File: src/rtl/cmd_pkg.sv
// Shared definitions for the master command loader: FSM state codes,
// field limits and the transaction timeout.
package cmd_pkg;

  typedef enum logic [3:0] {
    S_SLAVE = 4'd0,
    S_ADDR  = 4'd1,
    S_DATA  = 4'd2,
    S_BURST = 4'd3,
    S_ARMED = 4'd4,
    S_ISSUE = 4'd5,
    S_WAIT  = 4'd6
  } state_e;

  localparam int SLAVE_CODE_MAX = 2;
  localparam int WAIT_TIMEOUT   = 8;

  function automatic logic slave_ok(input logic [31:0] code);
    return (code <= 32'(SLAVE_CODE_MAX));
  endfunction

endpackage

File: src/rtl/btn_debounce.sv
// Push-button conditioner: 2-flop synchronizer, stability counter and a
// single-cycle press pulse on each accepted press.
module btn_debounce #(
  parameter int DEBOUNCE_CYCLES = 4
) (
  input  logic clk,
  input  logic rst,
  input  logic btn_n,
  output logic press_p
);

  localparam int CW = (DEBOUNCE_CYCLES > 1) ? $clog2(DEBOUNCE_CYCLES) : 1;
  localparam logic [CW-1:0] CNT_LAST = CW'(DEBOUNCE_CYCLES - 1);

  logic          sync1_r;
  logic          sync2_r;
  logic          rel_r;
  logic          press_r;
  logic [CW-1:0] cnt_r;

  // Bring the raw button into the clk domain.
  always_ff @(posedge clk or negedge rst) begin
    if (!rst) begin
      sync1_r <= 1'b0;
      sync2_r <= 1'b0;
    end else begin
      sync1_r <= btn_n;
      sync2_r <= sync1_r;
    end
  end

  // rel_r holds the accepted level in raw polarity; its reset value of 0
  // reads as "pressed", so a button held through reset never pulses.
  always_ff @(posedge clk or negedge rst) begin
    if (!rst) begin
      rel_r   <= 1'b0;
      cnt_r   <= '0;
      press_r <= 1'b0;
    end else if (sync2_r != rel_r) begin
      if (cnt_r == CNT_LAST) begin
        rel_r   <= sync2_r;
        cnt_r   <= '0;
        press_r <= ~sync2_r;
      end else begin
        cnt_r   <= cnt_r + CW'(1);
        press_r <= 1'b0;
      end
    end else begin
      cnt_r   <= '0;
      press_r <= 1'b0;
    end
  end

  assign press_p = press_r;

endmodule

File: src/rtl/master_cmd_loader.sv
// Operator front end for one bus master: field entry from switches via
// debounced buttons, then a single read/write strobe and busy tracking.
module master_cmd_loader
  import cmd_pkg::*;
#(
  parameter int SLAVE_LEN       = 2,
  parameter int ADDR_LEN        = 12,
  parameter int DATA_LEN        = 8,
  parameter int BURST_LEN       = 12,
  parameter int DEBOUNCE_CYCLES = 4
) (
  input  logic                 clk,
  input  logic                 rst,
  input  logic                 btn_next_n,
  input  logic                 btn_back_n,
  input  logic                 btn_go_n,
  input  logic [11:0]          switch_array,
  input  logic                 rw_switch,
  input  logic                 master_busy,
  output logic                 read,
  output logic                 write,
  output logic [DATA_LEN-1:0]  data,
  output logic [ADDR_LEN:0]    address,
  output logic [SLAVE_LEN-1:0] slave,
  output logic [BURST_LEN:0]   burst_num,
  output logic [3:0]           config_state,
  output logic                 field_err
);

  localparam logic [3:0] WAIT_LAST = 4'(WAIT_TIMEOUT - 1);

  state_e                 state_r;
  state_e                 state_nxt_s;
  logic                   next_p_s;
  logic                   back_p_s;
  logic                   go_p_s;
  logic                   ld_slave_s;
  logic                   ld_addr_s;
  logic                   ld_data_s;
  logic                   ld_burst_s;
  logic                   err_set_s;
  logic                   err_clr_s;
  logic                   field_err_r;
  logic                   seen_busy_r;
  logic [3:0]             wait_cnt_r;
  logic [SLAVE_LEN-1:0]   slave_r;
  logic [ADDR_LEN:0]      address_r;
  logic [DATA_LEN-1:0]    data_r;
  logic [BURST_LEN:0]     burst_r;

  btn_debounce #(.DEBOUNCE_CYCLES(DEBOUNCE_CYCLES)) u_next (
    .clk(clk), .rst(rst), .btn_n(btn_next_n), .press_p(next_p_s)
  );
  btn_debounce #(.DEBOUNCE_CYCLES(DEBOUNCE_CYCLES)) u_back (
    .clk(clk), .rst(rst), .btn_n(btn_back_n), .press_p(back_p_s)
  );
  btn_debounce #(.DEBOUNCE_CYCLES(DEBOUNCE_CYCLES)) u_go (
    .clk(clk), .rst(rst), .btn_n(btn_go_n), .press_p(go_p_s)
  );

  // State register.
  always_ff @(posedge clk or negedge rst) begin
    if (!rst) begin
      state_r <= S_SLAVE;
    end else begin
      state_r <= state_nxt_s;
    end
  end

  // Next-state and field-load decode; back wins wherever it is legal.
  always_comb begin
    state_nxt_s = state_r;
    ld_slave_s  = 1'b0;
    ld_addr_s   = 1'b0;
    ld_data_s   = 1'b0;
    ld_burst_s  = 1'b0;
    err_set_s   = 1'b0;
    err_clr_s   = 1'b0;
    case (state_r)
      S_SLAVE: begin
        if (next_p_s) begin
          if (slave_ok(32'(switch_array[SLAVE_LEN-1:0]))) begin
            ld_slave_s  = 1'b1;
            err_clr_s   = 1'b1;
            state_nxt_s = S_ADDR;
          end else begin
            err_set_s   = 1'b1;
          end
        end else begin
          state_nxt_s = S_SLAVE;
        end
      end
      S_ADDR: begin
        if (back_p_s) begin
          state_nxt_s = S_SLAVE;
        end else if (next_p_s) begin
          ld_addr_s   = 1'b1;
          err_clr_s   = 1'b1;
          state_nxt_s = S_DATA;
        end else begin
          state_nxt_s = S_ADDR;
        end
      end
      S_DATA: begin
        if (back_p_s) begin
          state_nxt_s = S_ADDR;
        end else if (next_p_s) begin
          ld_data_s   = 1'b1;
          err_clr_s   = 1'b1;
          state_nxt_s = S_BURST;
        end else begin
          state_nxt_s = S_DATA;
        end
      end
      S_BURST: begin
        if (back_p_s) begin
          state_nxt_s = S_DATA;
        end else if (next_p_s) begin
          if (|switch_array) begin
            ld_burst_s  = 1'b1;
            err_clr_s   = 1'b1;
            state_nxt_s = S_ARMED;
          end else begin
            err_set_s   = 1'b1;
          end
        end else begin
          state_nxt_s = S_BURST;
        end
      end
      S_ARMED: begin
        if (back_p_s) begin
          state_nxt_s = S_BURST;
        end else if (go_p_s && !master_busy) begin
          state_nxt_s = S_ISSUE;
        end else begin
          state_nxt_s = S_ARMED;
        end
      end
      S_ISSUE: begin
        state_nxt_s = S_WAIT;
      end
      S_WAIT: begin
        if (seen_busy_r && !master_busy) begin
          state_nxt_s = S_ARMED;
        end else if (!seen_busy_r && !master_busy && (wait_cnt_r == WAIT_LAST)) begin
          state_nxt_s = S_ARMED;
          err_set_s   = 1'b1;
        end else begin
          state_nxt_s = S_WAIT;
        end
      end
      default: begin
        state_nxt_s = S_SLAVE;
      end
    endcase
  end

  // Command field registers; rejected values are never latched.
  always_ff @(posedge clk or negedge rst) begin
    if (!rst) begin
      slave_r   <= '0;
      address_r <= '0;
      data_r    <= '0;
      burst_r   <= '0;
    end else begin
      if (ld_slave_s) slave_r <= switch_array[SLAVE_LEN-1:0];
      else            slave_r <= slave_r;
      if (ld_addr_s)  address_r <= (ADDR_LEN+1)'(switch_array);
      else            address_r <= address_r;
      if (ld_data_s)  data_r <= switch_array[DATA_LEN-1:0];
      else            data_r <= data_r;
      if (ld_burst_s) burst_r <= (BURST_LEN+1)'(switch_array);
      else            burst_r <= burst_r;
    end
  end

  // Sticky error flag, updated only by latch attempts and timeouts.
  always_ff @(posedge clk or negedge rst) begin
    if (!rst) begin
      field_err_r <= 1'b0;
    end else if (err_set_s) begin
      field_err_r <= 1'b1;
    end else if (err_clr_s) begin
      field_err_r <= 1'b0;
    end else begin
      field_err_r <= field_err_r;
    end
  end

  // Busy tracking and timeout count, restarted by every strobe.
  always_ff @(posedge clk or negedge rst) begin
    if (!rst) begin
      wait_cnt_r  <= '0;
      seen_busy_r <= 1'b0;
    end else if (state_r == S_ISSUE) begin
      wait_cnt_r  <= '0;
      seen_busy_r <= 1'b0;
    end else if (state_r == S_WAIT) begin
      seen_busy_r <= seen_busy_r | master_busy;
      if (wait_cnt_r != WAIT_LAST) wait_cnt_r <= wait_cnt_r + 4'd1;
      else                         wait_cnt_r <= wait_cnt_r;
    end else begin
      wait_cnt_r  <= wait_cnt_r;
      seen_busy_r <= seen_busy_r;
    end
  end

  // The strobe is decoded from the state register so rw_switch is taken
  // in the issue cycle itself.
  assign write        = (state_r == S_ISSUE) &  rw_switch;
  assign read         = (state_r == S_ISSUE) & ~rw_switch;
  assign slave        = slave_r;
  assign address      = address_r;
  assign data         = data_r;
  assign burst_num    = burst_r;
  assign config_state = state_r;
  assign field_err    = field_err_r;

endmodule

File: config.mk
export PLATFORM = ihp-sg13g2
export DESIGN_NAME = master_cmd_loader
export DESIGN_NICKNAME = d
export VERILOG_FILES = /design/src/rtl/cmd_pkg.sv /design/src/rtl/btn_debounce.sv /design/src/rtl/master_cmd_loader.sv
export SDC_FILE = /design/constraint.sdc
export NUM_CORES = 1
export LEC_CHECK = 0
export ABC_AREA = 0
export BUFFER_PORTS_ARGS = -buffer_cell sg13g2_buf_2
export CAP_MARGIN = 20
export CORE_MARGIN = 20
export CORE_UTILIZATION = 58
export CTS_CLUSTER_DIAMETER = 150
export DETAILED_ROUTE_END_ITERATION = 12
export GPL_TIMING_DRIVEN = 0
export PLACE_DENSITY = 0.9
export SETUP_SLACK_MARGIN = 0.1
export SLEW_MARGIN = 40
export SYNTH_ARGS = -nofsm -noshare
export SYNTH_HDL_FRONTEND = slang
export SYNTH_SLANG_ARGS = --single-unit
File: constraint.sdc
create_clock -name clk -period 2.75 [get_ports clk]
set_input_delay 0.4125 -clock clk [delete_from_list [all_inputs] [get_ports clk]]
set_output_delay 0.4125 -clock clk [all_outputs]
set_load 0.02 [all_outputs]
==> impl_metrics.toml, run 1 <==
[route]
viasPerCell = 6.10
first_pass_iters = 4
via_count = 1849
antenna_left = 0
drc_errors = 0
drt_wl_total_um = 8860
routedWlPerCell_um = 29.3
drt_iter0_drc = 210

[critical_path]
cp.arrival_ns = 1.49
cp_max_fo = 8
cp_data_required_time_ns = 2.34
endpoint_kind = "output pin"
timing.rr.end = "address[7]$_DFFE_PN0P_"
crit_type = "reg2out"
rr_startpoint = "config_state[0]$_DFFE_PN0P_"
r2r_slack_ns = 1.32
start_kind = "flop"
reg2regPathDepth = 5

[placed_design]
gp_congestion = 0.520
hpwl_um = 6660
dpl_cell_area_mm2 = 0.00539
io_buffers = 58

[sta]
period_needed_ns = 1.90
worst_pin_slew_ns = 0.305
skew_ns = 0.00361
drv_fanout = 1
hold_slack_ns = 0.174
relSlewSlack = 0.878
fmax_ghz = 0.527
slew_viol_final = 0
hold_viol = 0
rsz0062_at_grt = "no"
finalSetupViolations = 0
setup-tns-final_ns = 0
fin_crit_sh = 0.690

[logic_synthesis]
synth_area_mm2 = 0.00474
ys_seq_area_frac = 0.630
synth_seq_cells = 61
synthTopCellsByArea = "dfrbpq_1 (63%), mux2_1 (10%), mux2_2 (3.4%)"
syn_avg_cell_area_um2 = 22.8
synth_cell_type_count = 30
syn_inst = 208
ys_warn_count = 1
synth.top_cell.area_share = 0.630
synth_top_area_cell = "dfrbpq_1"

[grt]
overflow = 0
grtUsageTotal = 0.0749
grt_pass1_wl_um = 13900
grt_pass1_vias = 1960
grt_max_degree = 17
antenna_found_initial = 0

[power]
power_mw = 2.55
sw_frac_of_total = 0.204
comb_power_share = 0.152
p_clk_frac = 0.268
power_leakage_nw = 175
p_int_mw = 2.03
pwr-share-seq = 0.581
power_switching_uw = 522
powerDensity_mw_per_mm2 = 440
ir_drop_mv = 2.68

[clocking]
tritoncts = "done"
cts_resized = 0
numCtsBuffers = 17
root_buffer = "buf_4"
hold_buffers = 0
htree_num_levels = 4
cts.path.max_buffers = 2
clkSinkCount = 61
clk-insertion-delay-late_ns = 0.33
postCtsSetupBuffers = 0
path_clk_slew_ns = 0.03

[cells_and_area]
final_area_mm2 = 0.00580
fill_cells = 313
antenna_cells = 0
drive_gt1_frac = 0.300
finalNetCount = 321
area_growth_pct = 22.3

[floorplan]
coreArea_mm2 = 0.00785
taps = 0
io_pins = 62
die_area_mm2 = 0.0170
die_x_um = 130
rows = 23
die_h_um = 130
initial_utilization = 0.604

[worst_hold_path]
worstHoldEndpoint = "u_back.sync1_r$_DFF_PN0_"
hold_path.class = "in2reg"
holdCritStartpoint = "btn_back_n"
min_path_cells = 1

[status]
failed_checks = "max-fanout violations"
status = "complete, but fails checks"

[run]
maxCapViolCount = 0
## flip-flops by register name, summed over array words and instances, names as in the netlist, 2 cells and up
| register | cells |
|---|---|
| config_state | 3 |
| u_go.cnt_r | 2 |
| wait_cnt_r | 4 |
| slave | 2 |
| u_next.cnt_r | 2 |
| burst_num | 12 |
| data | 8 |
| address | 12 |
| u_back.cnt_r | 2 |
## metal layers
layer | global-route usage | vias to the layer above | wire length (µm)
Metal1 | - | 954 | -
Metal3 | 0.104 | 31 | 3600
Metal4 | 0.000276 | 2 | 143
Metal2 | 0.210 | 862 | 5110
Metal5 | 0 | - | 12
## critical path, cell delays in order (launching register included)
cell	delay, ns
dfrbpq_1	0.26
buf_16	0.11
buf_1	0.17
nand2b_1	0.21
nor2_1	0.19
and2_1	0.13
buf_2	0.10
## synth_stat cells
| cell | n |
|---|---|
| dfrbpq_1 | 61 |
| mux2_1 | 27 |
| nor2_1 | 16 |
| inv_1 | 12 |
| mux2_2 | 8 |
| nand2_1 | 8 |
| nor3_1 | 7 |
| nor4_1 | 7 |
| o21ai_1 | 7 |
| xnor2_1 | 7 |
| a21oi_1 | 6 |
| buf_1 | 5 |
| nand2b_1 | 5 |
| a22oi_1 | 4 |
| and2_1 | 4 |
| and3_1 | 3 |
| nor2b_1 | 3 |
| a221oi_1 | 2 |
| buf_2 | 2 |
| nand2b_2 | 2 |
| nand3_1 | 2 |
| xor2_1 | 2 |
| a21o_1 | 1 |
| buf_16 | 1 |
| buf_8 | 1 |
| nand3b_1 | 1 |
| nor3_2 | 1 |
| nor4_2 | 1 |
| or4_1 | 1 |
| tielo | 1 |
## power by group through the flow
stage	clock (mW)	combinational [mW]	sequential (mW)
4_1_cts	0.697	0.389	1.48
2_1_floorplan	0	0.225	1.51
3_3_place_gp	0	0.356	1.49
5_1_grt	0.724	0.426	1.50
3_5_place_dp	0	0.380	1.49
6_report	0.684	0.387	1.48
## cell families (layout without fill, tap and decap cells)
family / count (synthesis) / count (layout) / synth area share
buffers and inverters: 21 / 114 / 0.0398
DFF: 61 / 61 / 0.630
muxes: 35 / 35 / 0.137
xor gates and xnor gates: 9 / 9 / 0.0276
AOI/OAI and AO/OA: 20 / 20 / 0.0428
and+or+nand+nor: 61 / 61 / 0.121
other: 1 / 3 / 0.00153
## metrics by stage
stage | setup WS (ns) | util | std cells
after global placement | 1.28 | 0.673 | 268
after CTS | 0.841 | 0.739 | 303
after global routing | 0.681 | 0.739 | 303
final | 0.852 | 0.739 | 303
after detailed placement | 0.962 | 0.687 | 283
after floorplan | 1.51 | - | 210
## how the worst max path moves through the flow
stage                                startpoint                       end  slack [ns]  depth (start not counted)
floorplan                       switch_array[5]  burst_num[0]$_DFFE_PN0P_        1.51                          6
global placement                switch_array[0]  burst_num[4]$_DFFE_PN0P_        1.28                          7
detailed placement              switch_array[0]  burst_num[3]$_DFFE_PN0P_        0.96                          8
CTS                 config_state[2]$_DFFE_PN0P_                     write        0.84                          6
global route        config_state[2]$_DFFE_PN0P_                     write        0.68                          6
finish              config_state[2]$_DFFE_PN0P_                     write        0.85                          6
## area by class of cell
type | count | area [µm²] | area share
Clock buffer | 17 | 392 | 0.0676
Multi-Input combinational cell | 125 | 1560 | 0.268
Inverter | 12 | 65.3 | 0.0113
Buffer | 9 | 123 | 0.0213
Timing Repair Buffer | 73 | 635 | 0.110
Sequential cell | 61 | 2990 | 0.515
Clock inverter | 3 | 16.3 | 0.00282
Tie cell | 3 | 21.8 | 0.00375
## cells in the final DEF (no fill, tap or decap)
master and n:
and2_1 4, dfrbpq_1 61, nor4_2 1, a221oi_1 2
nand3_1 2, nor2b_1 3, and3_1 3, tielo 3
a21o_1 1, nand2b_2 2, buf_16 1, nor3_2 1
a21oi_1 6, nand3b_1 1, buf_4 1, nor3_1 7
buf_8 17, buf_1 20, inv_1 15, nand2b_1 5
xnor2_1 7, or4_1 1, a22oi_1 4, buf_2 60
nor4_1 7, nand2_1 8, nor2_1 16, xor2_1 2
mux2_1 27, o21ai_1 7, mux2_2 8
Note: power is estimated with default switching activity, not from simulation.
==> run 2: changes to the inputs <==
CORE_UTILIZATION = 54   (was 58)
PLACE_DENSITY = 0.85   (was 0.9)
clock period = 1.9 ns   (was 2.75 ns; I/O delays follow)
==> run 2 against run 1 <==
The run still ends with max-fanout violations unresolved. Sequential power rose by 45%. Routed wire length fell by 4.3%. Global-route usage fell by 0.70 points. Critical path depth did not move. Final cell count did not move. Worst setup slack got worse by 0.59 ns. Critical endpoint unchanged. Largest power group unchanged. Highest routed layer unchanged.
==> impl_metrics.toml, run 2 (same netlist as run 1, synthesis figures left out) <==
[route]
routedWlPerCell_um = 28.0
via_count = 1851
drt_iter0_drc = 98
drc_errors = 0
drt_wl_total_um = 8480
first_pass_iters = 4
viasPerCell = 6.11
metal2_length_um = 4920
wl_metal3_um = 3360
antenna_left = 0
wl_metal4_um = 194

[cells_and_area]
layout.cells.non_filler = 303
antenna_cells = 0
fill_cells = 358
drive_gt1_frac = 0.307
multi_input_area_mm2 = 0.00157
finalCoreUtilization = 0.688
mostFrequentLayoutCells = "dfrbpq_1 (61), buf_2 (60), mux2_1 (27), buf_1 (20), buf_8 (17)"
regArea_mm2 = 0.00299
finalNetCount = 321
final_common_cell = "dfrbpq_1"
area_growth_pct = 22.5

[floorplan]
die_x_um = 134
coreArea_mm2 = 0.00845
die_area_mm2 = 0.0179
io_pins = 62
taps = 0
die_h_um = 134
rows = 24
initial_utilization = 0.561

[critical_path]
r2r_slack_ns = 0.46
cp.arrival_ns = 1.36
cp_max_fo = 8
start_kind = "flop"
crit_type = "reg2out"
endpoint_kind = "output pin"
cp_data_required_time_ns = 1.62
reg2regPathDepth = 5

[sta]
drv_fanout = 1
setup-tns-final_ns = 0
finalSetupViolations = 0
rsz0062_at_grt = "no"
period_needed_ns = 1.64
worst_pin_slew_ns = 0.294
fmax_ghz = 0.609
hold_viol = 0
slew_viol_final = 0
relSlewSlack = 0.883
fin_crit_sh = 0.864
skew_ns = 0.00439

[worst_hold_path]
min_path_cells = 1
hold_path.class = "in2reg"

[clocking]
postCtsSetupBuffers = 0
numCtsBuffers = 17
clkSinkCount = 61
root_buffer = "buf_4"
tritoncts = "done"
cts.path.max_buffers = 2
cts_resized = 0
htree_num_levels = 4
clk-insertion-delay-late_ns = 0.33
path_clk_slew_ns = 0.03
hold_buffers = 0

[grt]
overflow = 0
antenna_found_initial = 0
grt_pass1_wl_um = 13000
grtUsageTotal = 0.0679
grt_pass1_vias = 1933
grt_max_degree = 17

[power]
powerDensity_mw_per_mm2 = 635
ir_drop_mv = 7.01
power_leakage_nw = 212
power_mw = 3.69

[run]
maxCapViolCount = 0

[status]
status = "complete, but fails checks"
failed_checks = "max-fanout violations"

[placed_design]
gp_congestion = 0.508
place_inst = 283
hpwl_um = 6510
io_buffers = 58
-- run 2: power breakdown --
part	internal, mW	switching [mW]	total, mW
Clock	0.637	0.351	0.988
Sequential	2.03	0.108	2.14
Combinational	0.271	0.288	0.560
-- run 2: final timing paths --
kind	from	end
min in group asynchronous	rst	burst_num[5]$_DFFE_PN0P_
max	config_state[0]$_DFFE_PN0P_	write
min reg2reg	u_go.sync1_r$_DFF_PN0_	u_go.sync2_r$_DFF_PN0_
max in group asynchronous	rst	field_err$_DFFE_PN0P_
min	btn_go_n	u_go.sync1_r$_DFF_PN0_
max reg2reg	config_state[2]$_DFFE_PN0P_	address[7]$_DFFE_PN0P_
-- run 2: worst max-delay path, stage by stage, from the launching register on --
cell and delay (ns):
dfrbpq_1 0.24, buf_1 0.14, buf_1 0.18, inv_1 0.15, nor2_2 0.12, and2_1 0.11, buf_2 0.10
-- run 2: through the flow --
step                      setup WS (ns)  hold WS (ns)  cell area, µm²
after global routing              0.127        0.0174            5810
after CTS                         0.176        0.0344            5800
final                             0.258        0.0470            5810
after floorplan                   0.783         0.184            4760
after global placement            0.514         0.184            5280
after detailed placement          0.242         0.184            5390
-- run 2: cell type report --
class	instances	share of cell area
Buffer	9	0.0212
Inverter	12	0.0112
Sequential cell	61	0.515
Clock inverter	3	0.00281
Timing Repair Buffer	73	0.109
Multi-Input combinational cell	125	0.270
Tie cell	3	0.00375
Clock buffer	17	0.0675
-- run 2: per-layer routing --
layer | track usage | share of wire | vias up
Metal2 | 0.183 | 0.58 | 859
Metal4 | 0 | 0.023 | 2
Metal5 | 0 | 0.00047 | -
Metal1 | - | - | 952
Metal3 | 0.0997 | 0.40 | 38
==> run 3: changes to the inputs <==
CAP_MARGIN = default   (was 20)
PLACE_DENSITY = default   (was 0.85)
PLACE_DENSITY_LB_ADDON = 0.25   (was default)
==> run 3 against run 2 <==
Sequential cell count did not move. Critical path depth unchanged. The flow still finishes with violations (max-fanout violations). Via count decreased by 3.1%. Worst setup slack worse by 0.036 ns. Core utilization hardly changed. Final cell count did not move.
==> impl_metrics.toml, run 3 (same netlist as run 1, synthesis figures left out) <==
[critical_path]
crit_type = "reg2out"
cp.arrival_ns = 1.39
start_kind = "flop"
cp_data_required_time_ns = 1.62
endpoint_kind = "output pin"
cp_max_fo = 8

[clocking]
htree_num_levels = 4
root_buffer = "buf_4"
cts.path.max_buffers = 2
clk-insertion-delay-late_ns = 0.33
hold_buffers = 0
numCtsBuffers = 17
tritoncts = "done"
path_clk_slew_ns = 0.03
clkSinkCount = 61
postCtsSetupBuffers = 0

[cells_and_area]
drive_gt1_frac = 0.304
mostFrequentLayoutCells = "dfrbpq_1 (61), buf_2 (60), mux2_1 (27), buf_1 (20), buf_8 (17)"
antenna_cells = 0
fill_cells = 386
finalCoreUtilization = 0.687
area_growth_pct = 22.4
layout.cells.non_filler = 303
final_common_cell = "dfrbpq_1"
finalNetCount = 321

[placed_design]
io_buffers = 58
hpwl_um = 6390
place_inst = 283
gp_congestion = 0.508

[grt]
overflow = 0
grtUsageTotal = 0.0686
grt_max_degree = 17
grt_pass1_vias = 1926
antenna_found_initial = 0
grt_pass1_wl_um = 12900

[floorplan]
initial_utilization = 0.561
io_pins = 62
taps = 0
die_h_um = 134
die_x_um = 134
coreArea_mm2 = 0.00845
die_area_mm2 = 0.0179
rows = 24

[sta]
fmax_ghz = 0.596
hold_viol = 0
finalSetupViolations = 0
fin_crit_sh = 0.884
drv_fanout = 1
slew_viol_final = 0
skew_ns = 0.00293
setup-tns-final_ns = 0
hold_slack_ns = 0.0400
relSlewSlack = 0.883
worst_pin_slew_ns = 0.293
period_needed_ns = 1.68
rsz0062_at_grt = "no"

[route]
via_count = 1793
drt_wl_total_um = 8470
wl_metal3_um = 3710
routedWlPerCell_um = 27.9
drc_errors = 0
drt_iter0_drc = 67
viasPerCell = 5.92
metal2_length_um = 4610
wl_metal4_um = 146
first_pass_iters = 4
antenna_left = 0

[run]
maxCapViolCount = 0

[status]
status = "complete, but fails checks"
failed_checks = "max-fanout violations"

[power]
powerDensity_mw_per_mm2 = 638
ir_drop_mv = 6.04
power_mw = 3.70
power_leakage_nw = 207

[worst_hold_path]
hold_path.class = "in2reg"
## run 3: changes by cell type in the layout (fill, tap and decap cells not counted)
cell    change
nor2_1      +1
nor2_2      -1
## run 3: critical path: stages, from the launching register on
cell and delay [ns]:
dfrbpq_1 0.26, buf_16 0.11, buf_1 0.17, nand2b_2 0.15
nor2_1 0.15, and2_1 0.12, buf_2 0.09
## run 3: area by class of cell
class | instances | area, µm² | share of cell area
Sequential cell | 61 | 2990 | 0.515
Clock inverter | 3 | 16.3 | 0.00281
Multi-Input combinational cell | 125 | 1560 | 0.269
Tie cell | 3 | 21.8 | 0.00375
Timing Repair Buffer | 73 | 635 | 0.109
Clock buffer | 17 | 392 | 0.0675
Inverter | 12 | 65.3 | 0.0113
Buffer | 9 | 123 | 0.0213
## run 3: power by group
group | internal (mW) | switching [mW]
logic | 0.271 | 0.283
registers | 2.03 | 0.110
clock network | 0.638 | 0.365
total | 2.94 | 0.757
## run 3: worst paths after layout
| check | slack (ns) | start | cells after the start | endpoint |
|---|---|---|---|---|
| max in group asynchronous | 1.00 | rst | 4 | address[8]$_DFFE_PN0P_ |
| min in group asynchronous | 0.32 | rst | 2 | u_back.rel_r$_DFFE_PN0P_ |
| worst min-delay path | 0.04 | btn_next_n | 1 | u_next.sync1_r$_DFF_PN0_ |
| worst max register to register | 0.47 | config_state[2]$_DFFE_PN0P_ | 5 | address[3]$_DFFE_PN0P_ |
| worst min register to register | 0.20 | u_go.sync1_r$_DFF_PN0_ | 0 | u_go.sync2_r$_DFF_PN0_ |
| worst max-delay path | 0.22 | config_state[2]$_DFFE_PN0P_ | 6 | write |
## run 3: repair_timing
| action | in CTS | in global routing |
|---|---|---|
| endpoints found under the hold margin | 0 | 0 |
| setup endpoints to repair | 0 | 1 |
| gates resized for setup | 0 | 1 |
## run 3: per-stage QoR
step | setup WS, ns | area, µm²
after floorplan | 0.783 | 4760
after global placement | 0.531 | 5280
after detailed placement | 0.244 | 5390
after CTS | 0.148 | 5800
after global routing | 0.116 | 5800
final | 0.221 | 5800
## run 3: metal layers
| layer | up-vias | track usage |
|---|---|---|
| Metal1 | 951 | - |
| Metal2 | 816 | 0.174 |
| Metal3 | 24 | 0.106 |
| Metal4 | 2 | 0.00403 |
| Metal5 | - | 0 |
